`src/rtl/shift_pipe_pkg.sv`:
```
// Shared definitions for the pipelined shifter: op codes, fill modes, bit reversal.
// Latency: n/a (package only).
// Backpressure: n/a.
package shift_pkg;

  localparam logic [2:0] OP_SRL  = 3'b001;
  localparam logic [2:0] OP_SRA  = 3'b010;
  localparam logic [2:0] OP_SLL  = 3'b100;
  localparam logic [2:0] OP_ROTR = 3'b011;
  localparam logic [2:0] OP_ROTL = 3'b101;

  // What enters the vacated top bits of each right-shift level.
  typedef enum logic [1:0] {
    FILL_ZERO = 2'd0,
    FILL_SIGN = 2'd1,
    FILL_ROT  = 2'd2
  } fill_e;

  // Widest datapath bit_reverse handles; callers zero-extend to this width,
  // reverse, and keep the top WIDTH bits (the reversed operand lands there).
  localparam int REV_MAX_W = 1024;

  function automatic logic [REV_MAX_W-1:0] bit_reverse(input logic [REV_MAX_W-1:0] v);
    return {<<{v}};
  endfunction

endpackage

```
`src/rtl/shift_pipe_stage.sv`:
```
// One pipeline stage: NUM_LVL barrel levels (starting at FIRST_LVL) feeding a register.
// Latency: 1 cycle. Ports: in_* upstream side, out_* downstream side, in_rdy = this stage loads.
// Backpressure: loads when empty or when the downstream stage loads; flush clears valid and blocks loading.
module shift_pipe_stage
  import shift_pkg::*;
#(
  parameter int WIDTH     = 32,
  parameter int TAG_W     = 5,
  parameter int FIRST_LVL = 0,
  parameter int NUM_LVL   = 1,
  localparam int LOG_W    = $clog2(WIDTH)
) (
  input  logic             clk,
  input  logic             rst_n,
  input  logic             flush,
  input  logic             in_vld,
  output logic             in_rdy,
  input  logic [WIDTH-1:0] in_res,
  input  logic [LOG_W-1:0] in_sa,
  input  fill_e            in_fill,
  input  logic             in_sign,
  input  logic             in_rev,
  input  logic             in_err,
  input  logic [TAG_W-1:0] in_tag,
  output logic             out_vld,
  input  logic             out_rdy,
  output logic [WIDTH-1:0] out_res,
  output logic [LOG_W-1:0] out_sa,
  output fill_e            out_fill,
  output logic             out_sign,
  output logic             out_rev,
  output logic             out_err,
  output logic [TAG_W-1:0] out_tag
);

  logic             load;
  logic [WIDTH-1:0] lvl_res;
  logic [WIDTH-1:0] fill_bits;
  logic [LOG_W-1:0] sa_v;

  logic             vld_q,  vld_d;
  logic [WIDTH-1:0] res_q,  res_d;
  logic [LOG_W-1:0] sa_q,   sa_d;
  fill_e            fill_q, fill_d;
  logic             sign_q, sign_d;
  logic             rev_q,  rev_d;
  logic             err_q,  err_d;
  logic [TAG_W-1:0] tag_q,  tag_d;

  // out_rdy is the downstream load condition, so bubbles collapse.
  assign load   = !flush && (!vld_q || out_rdy);
  assign in_rdy = load;

  // Level l shifts right by 2**(FIRST_LVL+l); sa_v walks the relevant sa bits.
  always_comb begin
    lvl_res   = in_res;
    fill_bits = '0;
    sa_v      = in_sa >> FIRST_LVL;
    for (int l = 0; l < NUM_LVL; l++) begin
      fill_bits = '0;
      case (in_fill)
        FILL_SIGN: fill_bits = {WIDTH{in_sign}} << (WIDTH - (1 << (FIRST_LVL + l)));
        FILL_ROT:  fill_bits = lvl_res << (WIDTH - (1 << (FIRST_LVL + l)));
        default:   fill_bits = '0;
      endcase
      if (sa_v[0]) begin
        lvl_res = (lvl_res >> (1 << (FIRST_LVL + l))) | fill_bits;
      end
      sa_v = sa_v >> 1;
    end
  end

  always_comb begin
    vld_d  = vld_q;
    res_d  = res_q;
    sa_d   = sa_q;
    fill_d = fill_q;
    sign_d = sign_q;
    rev_d  = rev_q;
    err_d  = err_q;
    tag_d  = tag_q;
    if (flush) begin
      vld_d = 1'b0;                 // data registers deliberately untouched
    end else if (load) begin
      vld_d = in_vld;
      if (in_vld) begin
        res_d  = lvl_res;
        sa_d   = in_sa;
        fill_d = in_fill;
        sign_d = in_sign;
        rev_d  = in_rev;
        err_d  = in_err;
        tag_d  = in_tag;
      end
    end
  end

  always_ff @(posedge clk or negedge rst_n) begin
    if (!rst_n) begin
      vld_q  <= 1'b0;
      res_q  <= '0;
      sa_q   <= '0;
      fill_q <= FILL_ZERO;
      sign_q <= 1'b0;
      rev_q  <= 1'b0;
      err_q  <= 1'b0;
      tag_q  <= '0;
    end else begin
      vld_q  <= vld_d;
      res_q  <= res_d;
      sa_q   <= sa_d;
      fill_q <= fill_d;
      sign_q <= sign_d;
      rev_q  <= rev_d;
      err_q  <= err_d;
      tag_q  <= tag_d;
    end
  end

  assign out_vld  = vld_q;
  assign out_res  = res_q;
  assign out_sa   = sa_q;
  assign out_fill = fill_q;
  assign out_sign = sign_q;
  assign out_rev  = rev_q;
  assign out_err  = err_q;
  assign out_tag  = tag_q;

endmodule

```
`src/rtl/shift_pipe.sv`:
```
// Pipelined shifter/rotator (SRL/SRA/SLL/ROTR/ROTL) with tag passthrough and illegal-op flag.
// Latency: STAGES cycles accept-to-out_valid, 1 result/cycle. Ports: in_* request, out_* result, flush, busy.
// Backpressure: valid/ready; last stage holds while out_valid && !out_ready, in_ready drops when full or flushing.
module shift_pipe
  import shift_pkg::*;
#(
  parameter int WIDTH  = 32,
  parameter int STAGES = 2,
  parameter int TAG_W  = 5,
  localparam int LOG_W = $clog2(WIDTH)
) (
  input  logic             clk,
  input  logic             rst_n,
  input  logic             flush,
  input  logic             in_valid,
  output logic             in_ready,
  input  logic [WIDTH-1:0] in_d,
  input  logic [LOG_W-1:0] in_sa,
  input  logic [2:0]       in_op,
  input  logic [TAG_W-1:0] in_tag,
  output logic             out_valid,
  input  logic             out_ready,
  output logic [WIDTH-1:0] out_res,
  output logic [TAG_W-1:0] out_tag,
  output logic             out_err,
  output logic             busy
);

  localparam int PER = (LOG_W + STAGES - 1) / STAGES;   // levels per stage, rounded up

  // Index k is the input of stage k; index STAGES is the last stage's register.
  logic [STAGES:0]  s_vld;
  logic [STAGES:0]  s_load;
  logic [WIDTH-1:0] s_res  [STAGES+1];
  logic [LOG_W-1:0] s_sa   [STAGES+1];
  fill_e            s_fill [STAGES+1];
  logic [STAGES:0]  s_sign;
  logic [STAGES:0]  s_rev;
  logic [STAGES:0]  s_err;
  logic [TAG_W-1:0] s_tag  [STAGES+1];

  fill_e            dec_fill;
  logic             dec_rev;
  logic             dec_err;
  logic [LOG_W-1:0] dec_sa;

  // Left ops become right ops on a reversed operand; illegal ops pass through with sa forced to 0.
  always_comb begin
    dec_fill = FILL_ZERO;
    dec_rev  = 1'b0;
    dec_err  = 1'b0;
    dec_sa   = in_sa;
    case (in_op)
      OP_SRL:  dec_fill = FILL_ZERO;
      OP_SRA:  dec_fill = FILL_SIGN;
      OP_SLL:  dec_rev  = 1'b1;
      OP_ROTR: dec_fill = FILL_ROT;
      OP_ROTL: begin
        dec_fill = FILL_ROT;
        dec_rev  = 1'b1;
      end
      default: begin
        dec_err = 1'b1;
        dec_sa  = '0;
      end
    endcase
  end

  assign s_vld[0]  = in_valid;
  assign s_res[0]  = dec_rev ? WIDTH'(bit_reverse(REV_MAX_W'(in_d)) >> (REV_MAX_W - WIDTH)) : in_d;
  assign s_sa[0]   = dec_sa;
  assign s_fill[0] = dec_fill;
  assign s_sign[0] = in_d[WIDTH-1];
  assign s_rev[0]  = dec_rev;
  assign s_err[0]  = dec_err;
  assign s_tag[0]  = in_tag;

  assign s_load[STAGES] = out_ready;
  assign in_ready       = s_load[0];

  for (genvar k = 0; k < STAGES; k++) begin : g_stage
    localparam int FIRST = (k * PER < LOG_W) ? k * PER : LOG_W;
    localparam int NUM   = (k == STAGES - 1) ? (LOG_W - FIRST)
                         : ((LOG_W - FIRST < PER) ? (LOG_W - FIRST) : PER);
    shift_pipe_stage #(
      .WIDTH     (WIDTH),
      .TAG_W     (TAG_W),
      .FIRST_LVL (FIRST),
      .NUM_LVL   (NUM)
    ) u_stage (
      .clk      (clk),
      .rst_n    (rst_n),
      .flush    (flush),
      .in_vld   (s_vld[k]),
      .in_rdy   (s_load[k]),
      .in_res   (s_res[k]),
      .in_sa    (s_sa[k]),
      .in_fill  (s_fill[k]),
      .in_sign  (s_sign[k]),
      .in_rev   (s_rev[k]),
      .in_err   (s_err[k]),
      .in_tag   (s_tag[k]),
      .out_vld  (s_vld[k+1]),
      .out_rdy  (s_load[k+1]),
      .out_res  (s_res[k+1]),
      .out_sa   (s_sa[k+1]),
      .out_fill (s_fill[k+1]),
      .out_sign (s_sign[k+1]),
      .out_rev  (s_rev[k+1]),
      .out_err  (s_err[k+1]),
      .out_tag  (s_tag[k+1])
    );
  end

  // The last stage register is the output register; only the undo-reversal sits after it.
  assign out_valid = s_vld[STAGES];
  assign out_res   = s_rev[STAGES]
                   ? WIDTH'(bit_reverse(REV_MAX_W'(s_res[STAGES])) >> (REV_MAX_W - WIDTH))
                   : s_res[STAGES];
  assign out_tag   = s_tag[STAGES];
  assign out_err   = s_err[STAGES];
  assign busy      = |s_vld[STAGES:1];

endmodule

```
`config.mk`:
```
export PLATFORM = asap7
export DESIGN_NAME = shift_pipe
export DESIGN_NICKNAME = d
export VERILOG_FILES = /design/src/rtl/shift_pipe_pkg.sv /design/src/rtl/shift_pipe_stage.sv /design/src/rtl/shift_pipe.sv
export SDC_FILE = /design/constraint.sdc
export NUM_CORES = 1
export LEC_CHECK = 0
export BUFFER_PORTS_ARGS = -buffer_cell BUFx2_ASAP7_75t_R
export CAP_MARGIN = 20
export CELL_PAD_IN_SITES_DETAIL_PLACEMENT = 0
export CELL_PAD_IN_SITES_GLOBAL_PLACEMENT = 2
export CORE_MARGIN = 1
export CORE_UTILIZATION = 36
export CORNER = BC
export CTS_BUF_LIST = BUFx2_ASAP7_75t_R
export DETAILED_ROUTE_END_ITERATION = 10
export PLACE_DENSITY = 0.76
export SYNTH_ARGS = -nofsm -noshare
export SYNTH_HDL_FRONTEND = slang
export SYNTH_SLANG_ARGS = --single-unit
```
`constraint.sdc`:
```
# times in ps, capacitances in fF
create_clock -name clk -period 210 [get_ports clk]
set_input_delay 42 -clock clk [delete_from_list [all_inputs] [get_ports clk]]
set_output_delay 42 -clock clk [all_outputs]
set_load 3 [all_outputs]
```
* Yosys cells after proc, flatten, opt, wreduce, memory -nomap -nowiden
Cells that the tools add are included.
** Storage, ports and cells
- Register bits after elaboration :: 88
- Input bits :: 50
- Output and inout bits :: 41
- Logic and storage cells :: 63
** Cells by class
- Equality and inequality tests :: 9
- Multiplexer cells :: 20
- Bitwise operators :: 6
- Reductions and logical operators :: 15
** Operator list (number)
- case mux 32 bit (2 select lines) :: 5
- 2-to-1 mux 32 bit :: 7
- OR 16 x 32 -> 32 bit :: 1
- OR 24 x 32 -> 32 bit :: 1
- OR 28 x 32 -> 32 bit :: 1
- OR 30 x 32 -> 32 bit :: 1
- OR 31 x 32 -> 32 bit :: 1
- equality test 3 x 2 -> 1 bit, second input constant :: 2
- equality test 3 bit, second input constant :: 2
- 2-to-1 mux 1 bit :: 6
- AND reduction 3 bit :: 2
- OR reduction 2 bit :: 3
- 2-to-1 mux 5 bit :: 1
- OR reduction 5 bit :: 1
- equality test 2 x 1 -> 1 bit, second input constant :: 2
- equality test 2 bit, second input constant :: 2
- case mux 2 bit (2 select lines) :: 1
- nonzero test 2 bit :: 2
- equality test 3 x 1 -> 1 bit, second input constant :: 1
- logical NOT 1 bit :: 3
- logical AND 1 bit :: 2
- logical OR 1 bit :: 2
- inverter 1 bit :: 1

* Depth between registers and ports, before layout
Gate-level depths: netlist of run 1.
- Depth in word-level cells :: 13
- Depth in mapped cells :: 8
- Gate-level depth less buffers :: 6

* By module
Synthesis of run 1 repeated with hierarchy kept, for this count alone.
** Unflattened totals
- Cells, all modules :: 922
- Area, all modules :: 112.018 µm²
** Modules (own cells, without submodules)
- shift_pipe_stage at g_stage[0].u_stage :: instances 1, cells an instance 415, area each 50.257 µm², seq. area each 18.196 µm²
- shift_pipe_stage at g_stage[1].u_stage :: instances 1, cells an instance 344, area each 47.035 µm², seq. area each 18.196 µm²
- shift_pipe :: instances 1, cells an instance 163, area each 14.726 µm², seq. area each 0.000 µm²

* Worst setup path before layout of run 1
No wires, ideal clock.
- Path type :: input -> register
- From :: in in_op[1]
- To :: reg g_stage[0].u_stage.res_q[19]
- Library setup time :: 14.8 ps
- Arrival time :: 205.5 ps
- Required time :: 195.2 ps
- Slack :: -10.4 ps
- Cell stages on the path :: 8
- Buffers on the path :: 3
- Cells stage by stage :: BUFx6f -> NOR3x2 -> NOR2x2 -> AND2x4 -> BUFx2 -> BUFx2 -> OA21x2 -> OA222x2
** On the way
- Longest elaborated chain between the ends :: 10
- Elaborated cells between the ends (all ways) :: 16
- Those cells by class :: 5 x eq/ne; 6 x mux; 3 x bitwise; 2 x reduce/logical
** Ends and longest elaborated chain
- start: declaration :: line shift_pipe.sv:19 : input logic [2:0] in_op,
- equality test 3 bit :: line shift_pipe.sv:53 : case (in_op)
- OR reduction 2 bit (no line)
- 2-to-1 mux 1 bit :: line shift_pipe.sv:53
- 2-to-1 mux 32 bit :: line shift_pipe.sv:70 : assign s_res[0] = dec_rev ? WIDTH'(bit_reverse(REV_MAX_W'(in_d)) >> (REV_MAX_W - WIDTH)) : in_d;
- OR 31 x 32 -> 32 bit :: line shift_pipe_stage.sv:67 : lvl_res = (lvl_res >> (1 << (FIRST_LVL + l))) | fill_bits;
- 2-to-1 mux 32 bit :: line shift_pipe_stage.sv:66 : if (sa_v[0]) begin
- OR 30 x 32 -> 32 bit :: line shift_pipe_stage.sv:67
- 2-to-1 mux 32 bit :: line shift_pipe_stage.sv:66
- OR 28 x 32 -> 32 bit :: line shift_pipe_stage.sv:67
- 2-to-1 mux 32 bit * :: line shift_pipe_stage.sv:66
- end signal: assignment :: line shift_pipe_stage.sv:110 : res_q <= res_d;
- end: declaration :: line shift_pipe_stage.sv:42 : logic [WIDTH-1:0] res_q, res_d;
Every way passes the cells marked *; elsewhere a longest branch is shown, timed or not.
A chain may end at the register's enable or synchronous reset.

* Final worst setup path of run 1
- From :: reg g_stage[1].u_stage.rev_q
- To :: out out_res[31]
** On the way
- Longest elaborated chain between the ends :: 1
** Ends and longest elaborated chain
- start: declaration :: line shift_pipe_stage.sv:46 : logic rev_q, rev_d;
- start signal: assignment :: line shift_pipe_stage.sv:114 : rev_q <= rev_d;
- 2-to-1 mux 32 bit :: line shift_pipe.sv:118 : ? WIDTH'(bit_reverse(REV_MAX_W'(s_res[STAGES])) >> (REV_MAX_W - WIDTH))
- end: declaration :: line shift_pipe.sv:23 : output logic [WIDTH-1:0] out_res,
Every way passes these cells.

==> results.txt, run 1 <==
----------------------------------------------------
[Global route]
  Number of global-route vias before repair ... 7190
  Pin count of the biggest net entering global routing ... 86
  Total congestion overflow ... 0
  Wire length of the first global-routing pass ... 3.88 mm
  Total global-route track usage ... 8.69%

[Status]
  Violated checks ... setup timing
  Result of the run ... finished with violations

[Critical path]
  R2r setup slk ... 7 ps
  Sort of element at the end of the critical path ... output pin
  Largest fanout on the critical path ... 7
  Data arrival, critical path ... 193 ps
  Crit start category ... flop
  Worst Path Class, Setup ... flop to output pin
  Data required, critical path ... 168 ps

[Timing]
  RSZ-0062 raised after global routing ... true
  Final Skew ... 5.53 ps
  Final number of hold-violating endpoints ... 0
  Shortest period the worst path allows ... 235 ps
  Worst-Margin Slew ... 157 ps
  F_max ... 4260 MHz
  Final worst setup slack ... -24.7 ps
  Final count of pins violating max slew ... 0
  Final setup violation count ... 32
  Worst slew margin ... 51.0%
  Period utilisation layout ... 112%

[Placed design]
  RD Place Congestion ... 0.579
  # port buffers ... 90
  Detailed Place HPWL ... 1.95 mm
  Worst slack, placed ... -25.5 ps
  Standard cell area after detailed placement ... 117 sq um

[Power]
  VDD IR-drop max ... 0.0102 V
  Static leakage power ... 72.9 nW
  Cell internal power dissipation ... 1.61 mW
  Share of power burned in the clock network ... 11.7%
  Fraction of power spent switching nets ... 39.3%
  Switching Power ... 1.04 mW
  Total power density per cell area ... 21500 nW/um^2
  Flop pwr share ... 33.9%
  Logic pwr share ... 54.4%

[Floorplan]
  Number of cell rows ... 61
  Y dimension of the die ... 18.7 microns
  Num ports ... 91
  Placeable core area ... 274 sq um
  Die Footprint ... 349 sq um
  Starting Density ... 36.5%
  X dimension of the die ... 18.7 microns

[Clock tree]
  Deepest level of the CTS H-tree ... 3
  Clock Pin Slew Worst Setup and Hold Paths ... 32 ps
  Skew-Pair Late Insertion Delay ... 52 ps
  Maximum buffer depth of the clock tree ... 2
  TritonCTS Sinks ... 85
  TritonCTS clock tree ... done
  Inserted Clock Buffers ... 9
  Clock tree root buffer cell ... BUFx2_ASAP7_75t_R

[Final layout]
  Most common cell after layout, fill and taps aside ... OA21x2_ASAP7_75t_R
  Share of cells above drive strength 1 ... 48.6%
  Area delta synth->final ... 23.1%
  Commonest cells after routing, fill and taps aside ... OA21x2_ASAP7_75t_R, DFFASRHQNx1_ASAP7_75t_R, TIEHIx1_ASAP7_75t_R, BUFx2_ASAP7_75t_R, OA211x2_ASAP7_75t_R
  Finished layout cell area ... 123 sq um
  Antenna diodes ... 0
  Final nets ... 1048

[Drt]
  Average vias per placed instance ... 7.24
  Wire length per cell after detailed routing ... 2.22 microns
  Overall routed net length ... 2.50 mm
  DRT antenna net count ... 0
  Remaining routing DRC violations ... 0
  Number of iterations in the first detailed-routing pass ... 4
  Total via count in the routed design ... 8144
  Iter 0 DRT Violations ... 246

[Synth]
  Total standard cell area after synthesis ... 100 sq um
  Count of state elements after synthesis ... 85
  Register area share after synthesis ... 32.2%
  Synth cell types ... 31
  Ys Warns ... 1
  Area leader, netlist ... DFFASRHQNx1_ASAP7_75t_R
  Main area contributors after synthesis ... DFFASRHQNx1_ASAP7_75t_R, OA21x2_ASAP7_75t_R, OA211x2_ASAP7_75t_R
  Cell count after synthesis ... 794
  Average size of a mapped cell ... 0.126 sq um
  Share of the synthesized area in the top cell type ... 32.2%

[Min path]
  Path class of the lowest-slack min-delay path ... input port to asynchronous set/reset pin

[Job]
  Max-Cap Viols ... 0

----------------------------------------------------
## final cells by class
class                   instances  area [sq um]
flip-flops and latches         85          32.2
multi-input cells             572          60.7
clock buffers                   9         0.656
tie cells                      85          3.72
repair buffers                177          18.5
fillers                      1489           151
inverters                      68          2.97
clock inverters                 7         0.802
well taps                     122          3.56
## sequential cells by signal, summed over array words and instances, names as in the netlist
signal / count
g_stage.u_stage.out_fill: 2
g_stage.u_stage.out_tag: 10
g_stage.u_stage.out_rev: 2
g_stage.u_stage.out_res: 64
g_stage.u_stage.out_sa: 2
g_stage.u_stage.out_err: 2
g_stage.u_stage.out_sign: 1
g_stage.u_stage.out_vld: 2
## layer usage
metal	vias up	wire length, microns	global-route usage, %
M7	-	0	0
M6	0	0	0
M5	0	58	1.59
M4	49	163	2.21
M3	382	1260	17.8
M2	4529	1020	20.8
M1	3184	-	-
## power groups by stage
stage                     clock (mW)  combinational, mW  sequential [mW]
after CTS                      0.315               1.45            0.900
after global placement             0               1.25            0.901
after global routing           0.334               1.50            0.912
after floorplan                    0              0.987            0.874
after detailed placement           0               1.25            0.902
final                          0.309               1.44            0.899
## logic make-up after synthesis
group                  Yosys count  share of synthesized area, %
AOI/OAI and AO/OA              314                          35.8
buffers and inverters          136                          8.30
DFF                             85                          32.2
other                            1                        0.0437
and+or+nand+nor                258                          23.7
## worst max-delay path, cell delays in order, from the launching register on
cell and delay (ps):
DFFASRHQNx1_ASAP7_75t_R 54, BUFx3_ASAP7_75t_R 23, BUFx16f_ASAP7_75t_R 20, NAND2x2_ASAP7_75t_R 10
OA21x2_ASAP7_75t_R 18, BUFx6f_ASAP7_75t_R 12
## through the flow
| stage | hold WS (ps) | instances | total power [mW] | TNS, ps | utilization [%] |
|---|---|---|---|---|---|
| after floorplan | 25.1 | 878 | 1.86 | -32.9 | - |
| after global placement | 41.1 | 1090 | 2.15 | -692 | 42.5 |
| after detailed placement | 41.4 | 1090 | 2.16 | -700 | 42.5 |
| after CTS | 0.0420 | 1124 | 2.66 | -735 | 44.9 |
| after global routing | 0.0691 | 1125 | 2.75 | -976 | 45.0 |
| final | 2.71 | 1125 | 2.65 | -669 | 45.0 |
## cell usage after synthesis
cell / number
AO22x1_ASAP7_75t_R: 1
AOI221x1_ASAP7_75t_R: 1
AND3x1_ASAP7_75t_R: 33
AOI211x1_ASAP7_75t_R: 1
BUFx6f_ASAP7_75t_R: 4
BUFx4f_ASAP7_75t_R: 1
AO221x1_ASAP7_75t_R: 17
BUFx2_ASAP7_75t_R: 60
AOI21x1_ASAP7_75t_R: 19
INVx1_ASAP7_75t_R: 68
OR2x2_ASAP7_75t_R: 25
NAND2x2_ASAP7_75t_R: 1
OA222x2_ASAP7_75t_R: 15
NOR2x1_ASAP7_75t_R: 16
TIEHIx1_ASAP7_75t_R: 1
OR4x1_ASAP7_75t_R: 23
OA31x2_ASAP7_75t_R: 7
OR3x1_ASAP7_75t_R: 50
OA211x2_ASAP7_75t_R: 77
AND2x2_ASAP7_75t_R: 44
BUFx3_ASAP7_75t_R: 3
DFFASRHQNx1_ASAP7_75t_R: 85
AND2x4_ASAP7_75t_R: 2
AO21x1_ASAP7_75t_R: 56
NOR3x2_ASAP7_75t_R: 2
NOR2x2_ASAP7_75t_R: 1
OA21x2_ASAP7_75t_R: 98
NAND3x1_ASAP7_75t_R: 2
NAND2x1_ASAP7_75t_R: 58
OAI21x1_ASAP7_75t_R: 22
OR3x2_ASAP7_75t_R: 1
## path summary, 6_finish.rpt
check / to / from / cells after the start
worst max-delay path: out_res[31] / g_stage[1].u_stage.out_rev$_DFFE_PN0P_ / 5
worst min-delay path: g_stage[1].u_stage.out_res[28]$_DFFE_PN0P_ / rst_n / 2
worst max register to register: g_stage[1].u_stage.out_res[8]$_DFFE_PN0P_ / g_stage[0].u_stage.out_fill[0]$_DFFE_PN0P_ / 6
worst min register to register: g_stage[1].u_stage.out_res[18]$_DFFE_PN0P_ / g_stage[1].u_stage.out_res[18]$_DFFE_PN0P_ / 1
max in group asynchronous: g_stage[0].u_stage.out_res[6]$_DFFE_PN0P_ / rst_n / 2
min in group clk: g_stage[0].u_stage.out_vld$_DFFE_PN0P_ / flush / 3
## repair_timing
action                                  in CTS  in global routing
setup buffers                                6                  2
hold buffers                                 6                  1
cloned                                       6                  0
resized for setup                           64                 14
endpoints found under the setup margin      33                 39
endpoints found under the hold margin        6                  1
pin swaps                                    7                 10
No activity file was read; power rests on OpenSTA's default activity.
==> inputs of run 2 (changes only) <==
Settings changed: MAX_ROUTING_LAYER set to M5.
==> run 2 against run 1 <==
Effect of this change: the run still ends with setup timing unresolved; register-to-register slack about the same; sequential power about the same; clock power increased by 2%; sequential share of layout area fell by 0.099 points; count of clock-buffer cells in the layout rose by 1; critical endpoint is now out_res[3]; highest routed layer unchanged.
==> results.txt, run 2 (synthesis gave the netlist of run 1 again) <==
----------------------------------------------------
[Power]
  Flop pwr share ... 33.4% (-0.5 points)
  VDD IR-drop max ... 0.0110 V (+7.7%)
  Total power density per cell area ... 21800 nW/um^2 (+1.2%)
  Logic pwr share ... 54.8% (+0.4 points)
  Static leakage power ... 73.4 nW (+0.72%)
  Cell internal power dissipation ... 1.64 mW (+2.2%)
  Switching Power ... 1.05 mW (+0.55%)
  Share of power burned in the clock network ... 11.7% (about the same)
  Fraction of power spent switching nets ... 38.9% (-0.40 points)

[Global route]
  GRT busiest layer ... M2
  GR M3 Demand/Resource ... 18.2% (+0.41 points)
  Total global-route track usage ... 11.3% (+2.6 points)
  Pin count of the biggest net entering global routing ... 86 (unchanged)
  Total congestion overflow ... 0 (unchanged)
  GR Util M2 ... 20.8% (about the same)
  Global-route track usage on M4 ... 1.09% (-1.1 points)
  Wire length of the first global-routing pass ... 3.87 mm (-0.10%)
  Number of global-route vias before repair ... 7400 (+2.9%)

[Final layout]
  Final nets ... 1047 (-0.095%)
  Share of cells above drive strength 1 ... 48.5% (-0.051 points)
  Sequential Area ... 32.2 sq um (unchanged)
  Antenna diodes ... 0 (unchanged)
  Area delta synth->final ... 23.5%
  Total area of multi-input combinational cells ... 60.7 sq um (unchanged)
  Most common cell after layout, fill and taps aside ... OA21x2_ASAP7_75t_R
  Flip-flop count of the largest register, all copies and words added ... 64 (unchanged)
  Count of filler cells inserted in the layout ... 1495 (+0.40%)
  Commonest cells after routing, fill and taps aside ... OA21x2_ASAP7_75t_R, DFFASRHQNx1_ASAP7_75t_R, TIEHIx1_ASAP7_75t_R, OA211x2_ASAP7_75t_R, BUFx2_ASAP7_75t_R

[Floorplan]
  X dimension of the die ... 18.7 microns (unchanged)
  Placeable core area ... 274 sq um (unchanged)
  Number of cell rows ... 61 (unchanged)
  Die Footprint ... 349 sq um (unchanged)
  Starting Density ... 36.5% (unchanged)
  Y dimension of the die ... 18.7 microns (unchanged)
  Num ports ... 91 (unchanged)

[Drt]
  Remaining routing DRC violations ... 0 (unchanged)
  Overall routed net length ... 2.48 mm (-0.64%)
  Total via count in the routed design ... 8046 (-1.2%)
  DRT antenna net count ... 0 (unchanged)
  Wire length per cell after detailed routing ... 2.21 microns (-0.55%)
  Number of iterations in the first detailed-routing pass ... 4 (unchanged)
  Average vias per placed instance ... 7.16 (-1.1%)
  Iter 0 DRT Violations ... 164 (-33%)

[Placed design]
  Worst slack, placed ... -24.7 ps (+0.798 ps)
  RD Place Congestion ... 0.628 (+8.4%)
  Detailed Place HPWL ... 1.95 mm (+0.22%)
  # port buffers ... 90 (unchanged)

[Critical path]
  CP delay by family, top ... buffers and inverters
  Data arrival, critical path ... 195 ps (+2 ps)
  Number of buffers and inverters on the critical path ... 4 (+1)
  Crit start category ... flop
  Slowest-stage cell, CP ... DFFASRHQNx1_ASAP7_75t_R
  Data required, critical path ... 168 ps (about the same)
  Maximum single-stage delay on the critical path ... 51 ps (-3 ps)
  Worst Path Class, Setup ... flop to output pin
  Cell repeated most along the worst path ... BUFx6f_ASAP7_75t_R
  Sort of element at the end of the critical path ... output pin
  Cells traversed along the worst timing path ... BUFx6f > BUFx6f > BUFx16f > NAND2x1 > OA21x2 > BUFx6f
  Largest fanout on the critical path ... 7 (unchanged)

[Clock tree]
  Clock tree root buffer cell ... BUFx2_ASAP7_75t_R
  Deepest level of the CTS H-tree ... 3 (unchanged)
  Maximum buffer depth of the clock tree ... 2 (unchanged)
  Clock Pin Slew Worst Setup and Hold Paths ... 32 ps (about the same)
  Inserted Clock Buffers ... 9 (unchanged)
  Skew-Pair Late Insertion Delay ... 51 ps (about the same)
  TritonCTS clock tree ... done
  TritonCTS Sinks ... 85 (unchanged)

[Status]
  Result of the run ... finished with violations
  Violated checks ... setup timing

[Timing]
  Worst slew margin ... 55.5% (+4.5 points)
  Period utilisation layout ... 113% (+1.1 points)
  Final setup violation count ... 32 (unchanged)
  Final Skew ... 4.95 ps (-0.580 ps)
  Final worst setup slack ... -26.9 ps (-2.26 ps)
  Final number of hold-violating endpoints ... 0 (unchanged)
  Setup TNS ... -689 ps (-19.6 ps)
  Worst-Margin Slew ... 142 ps (-14.3 ps)
  RSZ-0062 raised after global routing ... true
  Final count of pins violating max slew ... 0 (unchanged)
  F_max ... 4220 MHz (-0.95%)
  Shortest period the worst path allows ... 237 ps (+2.26 ps)

[Job]
  Max-Cap Viols ... 0 (unchanged)

[Min path]
  Path class of the lowest-slack min-delay path ... input port to asynchronous set/reset pin

----------------------------------------------------
run 2: cell types whose count changed in the layout (fill, tap and decap cells not counted):
cell	before	now
BUFx12f_ASAP7_75t_R	3	0
BUFx16f_ASAP7_75t_R	2	1
BUFx2_ASAP7_75t_R	80	75
BUFx24_ASAP7_75t_R	1	2
BUFx3_ASAP7_75t_R	54	48
BUFx6f_ASAP7_75t_R	45	58
BUFx8_ASAP7_75t_R	1	2
INVx2_ASAP7_75t_R	2	1
INVx4_ASAP7_75t_R	3	2
INVx5_ASAP7_75t_R	1	2
run 2: repair_timing:
action / CTS / global route
setup endpoints to repair: 33 / 35
setup buffers: 7 / 0
hold endpoints to repair: 6 / 1
cloned: 6 / 0
hold buffers: 6 / 1
resized for setup: 69 / 16
pin swaps: 3 / 10
run 2: cell type report:
class | instances | area share [%]
tie | 85 | 3.01
clock inverter | 6 | 0.613
sequential | 85 | 26.1
multi-input combinational | 572 | 49.1
clock buffer | 10 | 0.590
timing repair buffer | 176 | 15.3
inverter | 68 | 2.41
tap | 122 | 2.88
run 2: routing by layer:
layer | wire length [microns] | part of all wire (%) | vias up
M3 | 1260 | 51 | 344
M2 | 1050 | 42 | 4469
M1 | - | - | 3182
M6 | 0 | 0 | 0
M4 | 110 | 4.4 | 51
M7 | 0 | 0 | -
M5 | 59 | 2.4 | 0
run 2: worst register-to-register path: cells and delay by family, from the launching register on:
kind	cells	stage delay, ps
simple gates	2	44
flops	1	62
compound gates	4	83
run 2: path summary, 6_finish.rpt:
path | start | endpoint | slack, ps | depth (start not counted)
max | g_stage[1].u_stage.out_rev$_DFFE_PN0P_ | out_res[3] | -27 | 6
max reg2reg | g_stage[0].u_stage.out_fill[0]$_DFFE_PN0P_ | g_stage[1].u_stage.out_res[13]$_DFFE_PN0P_ | 6 | 6
min in group clk | flush | g_stage[0].u_stage.out_vld$_DFFE_PN0P_ | 6 | 3
min reg2reg | g_stage[0].u_stage.out_err$_DFFE_PN0P_ | g_stage[0].u_stage.out_err$_DFFE_PN0P_ | 41 | 1
max in group asynchronous | rst_n | g_stage[0].u_stage.out_res[6]$_DFFE_PN0P_ | 159 | 2
min | rst_n | g_stage[1].u_stage.out_res[28]$_DFFE_PN0P_ | 5 | 2
run 2: metrics by stage:
step	power, mW	hold WS (ps)	utilization, %	area (sq um)	std cells
finish	2.69	5.15	45.1	124	1124
global route	2.79	1.88	45.1	124	1124
CTS	2.70	0.0765	45.0	123	1125
detailed placement	2.16	40.7	42.5	117	1090
global placement	2.15	40.7	42.5	117	1090
floorplan	1.86	25.1	-	104	878
run 2: power groups by stage:
stage / clock (mW) / sequential [mW] / combinational [mW]
5_1_grt: 0.337 / 0.912 / 1.54
3_3_place_gp: 0 / 0.900 / 1.25
4_1_cts: 0.321 / 0.890 / 1.48
3_5_place_dp: 0 / 0.902 / 1.25
2_1_floorplan: 0 / 0.874 / 0.987
6_report: 0.316 / 0.899 / 1.48
==> inputs of run 3 (changes only) <==
Settings changed: RECOVER_POWER set to 100.
Clock period 210 ps to 190 ps, I/O delays scaled along.
==> run 3 against run 2 <==
Effect of this change: the run still ends with setup timing unresolved; sequential share of layout area fell by 0.66 points; combinational power rose by 13%; sequential cell count did not move; clock power rose by 11%; final cell count rose by 3.1%; wire length rose by 4.2%; global-route usage rose by 0.41 points; largest cell class unchanged; worst hold slack improved by 0.67 ps; clock skew rose by 1.7 ps; total power rose by 12%.
==> results.txt, run 3 (synthesis gave the netlist of run 1 again) <==
----------------------------------------------------
[Status]
  Result of the run ... finished with violations
  Violated checks ... setup timing

[Clock tree]
  Maximum buffer depth of the clock tree ... 2 (unchanged)
  TritonCTS clock tree ... done
  Clock Pin Slew Worst Setup and Hold Paths ... 34 ps (+2 ps)
  TritonCTS Sinks ... 85 (unchanged)
  Clock tree root buffer cell ... BUFx2_ASAP7_75t_R
  Skew-Pair Late Insertion Delay ... 52 ps (about the same)
  Deepest level of the CTS H-tree ... 3 (unchanged)
  Inserted Clock Buffers ... 9 (unchanged)

[Timing]
  Final Skew ... 6.68 ps (+1.72 ps)
  Final count of pins violating max slew ... 0 (unchanged)
  RSZ-0062 raised after global routing ... true
  Shortest period the worst path allows ... 229 ps
  Worst-Margin Slew ... 137 ps (-5.67 ps)
  Period utilisation layout ... 120%
  Final setup violation count ... 40 (+25%)
  Final number of hold-violating endpoints ... 0 (unchanged)
  Worst hold slack ... 5.82 ps (+0.671 ps)
  Worst slew margin ... 57.3% (+1.8 points)
  Final worst setup slack ... -38.8 ps (-11.8 ps)
  F_max ... 4370 MHz

[Global route]
  Number of global-route vias before repair ... 7425 (+0.34%)
  Pin count of the biggest net entering global routing ... 39 (-55%)
  Total congestion overflow ... 0 (unchanged)
  Total global-route track usage ... 11.7% (+0.41 points)
  Wire length of the first global-routing pass ... 4.01 mm (+3.7%)

[Critical path]
  Crit start category ... flop
  Largest fanout on the critical path ... 7 (unchanged)
  Sort of element at the end of the critical path ... output pin
  Data required, critical path ... 152 ps (-16 ps)
  Data arrival, critical path ... 191 ps (-4 ps)
  Worst Path Class, Setup ... flop to output pin

[Floorplan]
  Die Footprint ... 349 sq um (unchanged)
  Placeable core area ... 274 sq um (unchanged)
  Starting Density ... 36.5% (unchanged)
  Number of cell rows ... 61 (unchanged)
  Num ports ... 91 (unchanged)
  X dimension of the die ... 18.7 microns (unchanged)
  Y dimension of the die ... 18.7 microns (unchanged)

[Final layout]
  Share of cells above drive strength 1 ... 51.5% (+3.0 points)
  Area delta synth->final ... 26.7%
  Final nets ... 1082 (+3.3%)
  Final cell utilization of the core ... 46.3% (+1.2 points)
  Most common cell after layout, fill and taps aside ... OA21x2_ASAP7_75t_R
  Antenna diodes ... 0 (unchanged)
  Flip-flop count of the largest register, all copies and words added ... 64 (unchanged)
  Count of filler cells inserted in the layout ... 1499 (+0.27%)
  Commonest cells after routing, fill and taps aside ... OA21x2_ASAP7_75t_R, BUFx2_ASAP7_75t_R, DFFASRHQNx1_ASAP7_75t_R, TIEHIx1_ASAP7_75t_R, OA211x2_ASAP7_75t_R
  Non-filler instance count after layout ... 1159 (+3.1%)

[Drt]
  Remaining routing DRC violations ... 0 (unchanged)
  Number of iterations in the first detailed-routing pass ... 3 (-1)
  Iter 0 DRT Violations ... 212 (+29%)
  DRT antenna net count ... 0 (unchanged)
  Wire length per cell after detailed routing ... 2.23 microns (+1.1%)
  Average vias per placed instance ... 7.18 (+0.34%)
  Total via count in the routed design ... 8325 (+3.5%)
  Overall routed net length ... 2.59 mm (+4.2%)

[Placed design]
  Count of placed standard cells including taps ... 1115 (+2.3%)
  RD Place Congestion ... 0.612 (-2.6%)
  # port buffers ... 90 (unchanged)
  Detailed Place HPWL ... 2.00 mm (+2.6%)

[Power]
  Total design power ... 3.02 mW (+12%)
  Total power density per cell area ... 23800 nW/um^2 (+9.4%)
  Static leakage power ... 76.2 nW (+3.9%)
  VDD IR-drop max ... 0.0139 V (+26%)

[Job]
  Max-Cap Viols ... 0 (unchanged)

[Min path]
  Path class of the lowest-slack min-delay path ... input port to flop

----------------------------------------------------
==> run 3: changes by cell type in the layout (fill, tap and decap cells not counted), sizes merged <==
cell  before  now
BUF      186  221
==> run 3: report_power, final <==
| group | internal, mW | switching [mW] |
|---|---|---|
| Sequential | 0.812 | 0.189 |
| Combinational | 0.932 | 0.736 |
| Clock | 0.0954 | 0.255 |
==> run 3: what timing repair did <==
| action | 4_1_cts | 5_1_grt |
|---|---|---|
| setup endpoints to repair | 69 | 63 |
| pin swaps | 11 | 24 |
| hold buffers | 10 | 2 |
| resized for setup | 48 | 49 |
| gates cloned | 7 | 2 |
| hold endpoints to repair | 21 | 2 |
| setup buffers | 6 | 2 |
==> run 3: cell type report <==
type / count / area (sq um) / share of cell area (%)
Clock buffer: 10 / 0.729 / 0.575
Multi-Input combinational cell: 572 / 61.3 / 48.3
Clock inverter: 6 / 0.758 / 0.598
Tie cell: 85 / 3.72 / 2.93
Tap cell: 122 / 3.56 / 2.80
Inverter: 68 / 3.00 / 2.37
Timing Repair Buffer: 211 / 21.5 / 17.0
Sequential cell: 85 / 32.2 / 25.4
==> run 3: path summary, 6_finish.rpt <==
check / startpoint / cells after the start / to / slack (ps)
max: g_stage[1].u_stage.out_rev$_DFFE_PN0P_ / 6 / out_res[3] / -39
min: flush / 3 / g_stage[1].u_stage.out_vld$_DFFE_PN0P_ / 6
max reg2reg: g_stage[0].u_stage.out_fill[0]$_DFFE_PN0P_ / 6 / g_stage[1].u_stage.out_res[13]$_DFFE_PN0P_ / -4
min reg2reg: g_stage[1].u_stage.out_res[22]$_DFFE_PN0P_ / 1 / g_stage[1].u_stage.out_res[22]$_DFFE_PN0P_ / 42
max in group asynchronous: rst_n / 3 / g_stage[0].u_stage.out_res[17]$_DFFE_PN0P_ / 123
min in group asynchronous: rst_n / 3 / g_stage[1].u_stage.out_tag[1]$_DFFE_PN0P_ / 13
==> run 3: metal layers <==
metal  wire length [microns]  vias to the layer above  GRT usage (%)
M4                       112                       49           1.43
M7                         0                        -              -
M2                      1080                     4729           21.4
M6                         0                        0              -
M5                        51                        0           1.63
M3                      1340                      295           19.1
M1                         -                     3252              -
==> run 3: per-stage QoR <==
stage	cell area, sq um	setup slack (ps)	TNS (ps)
after floorplan	104	-21.1	-503
after global placement	119	-44.2	-1306
after detailed placement	119	-44.4	-1334
after CTS	125	-40.2	-1242
after global routing	127	-47.0	-1490
final	127	-38.8	-1135
==> run 3: worst max-delay path, stage by stage, from the launching register on <==
cell                     delay [ps]
DFFASRHQNx1_ASAP7_75t_R          47
BUFx6f_ASAP7_75t_R               18
BUFx6f_ASAP7_75t_R               15
BUFx16f_ASAP7_75t_R              17
NAND2x2_ASAP7_75t_R               7
OA21x2_ASAP7_75t_R               18
BUFx6f_ASAP7_75t_R               12
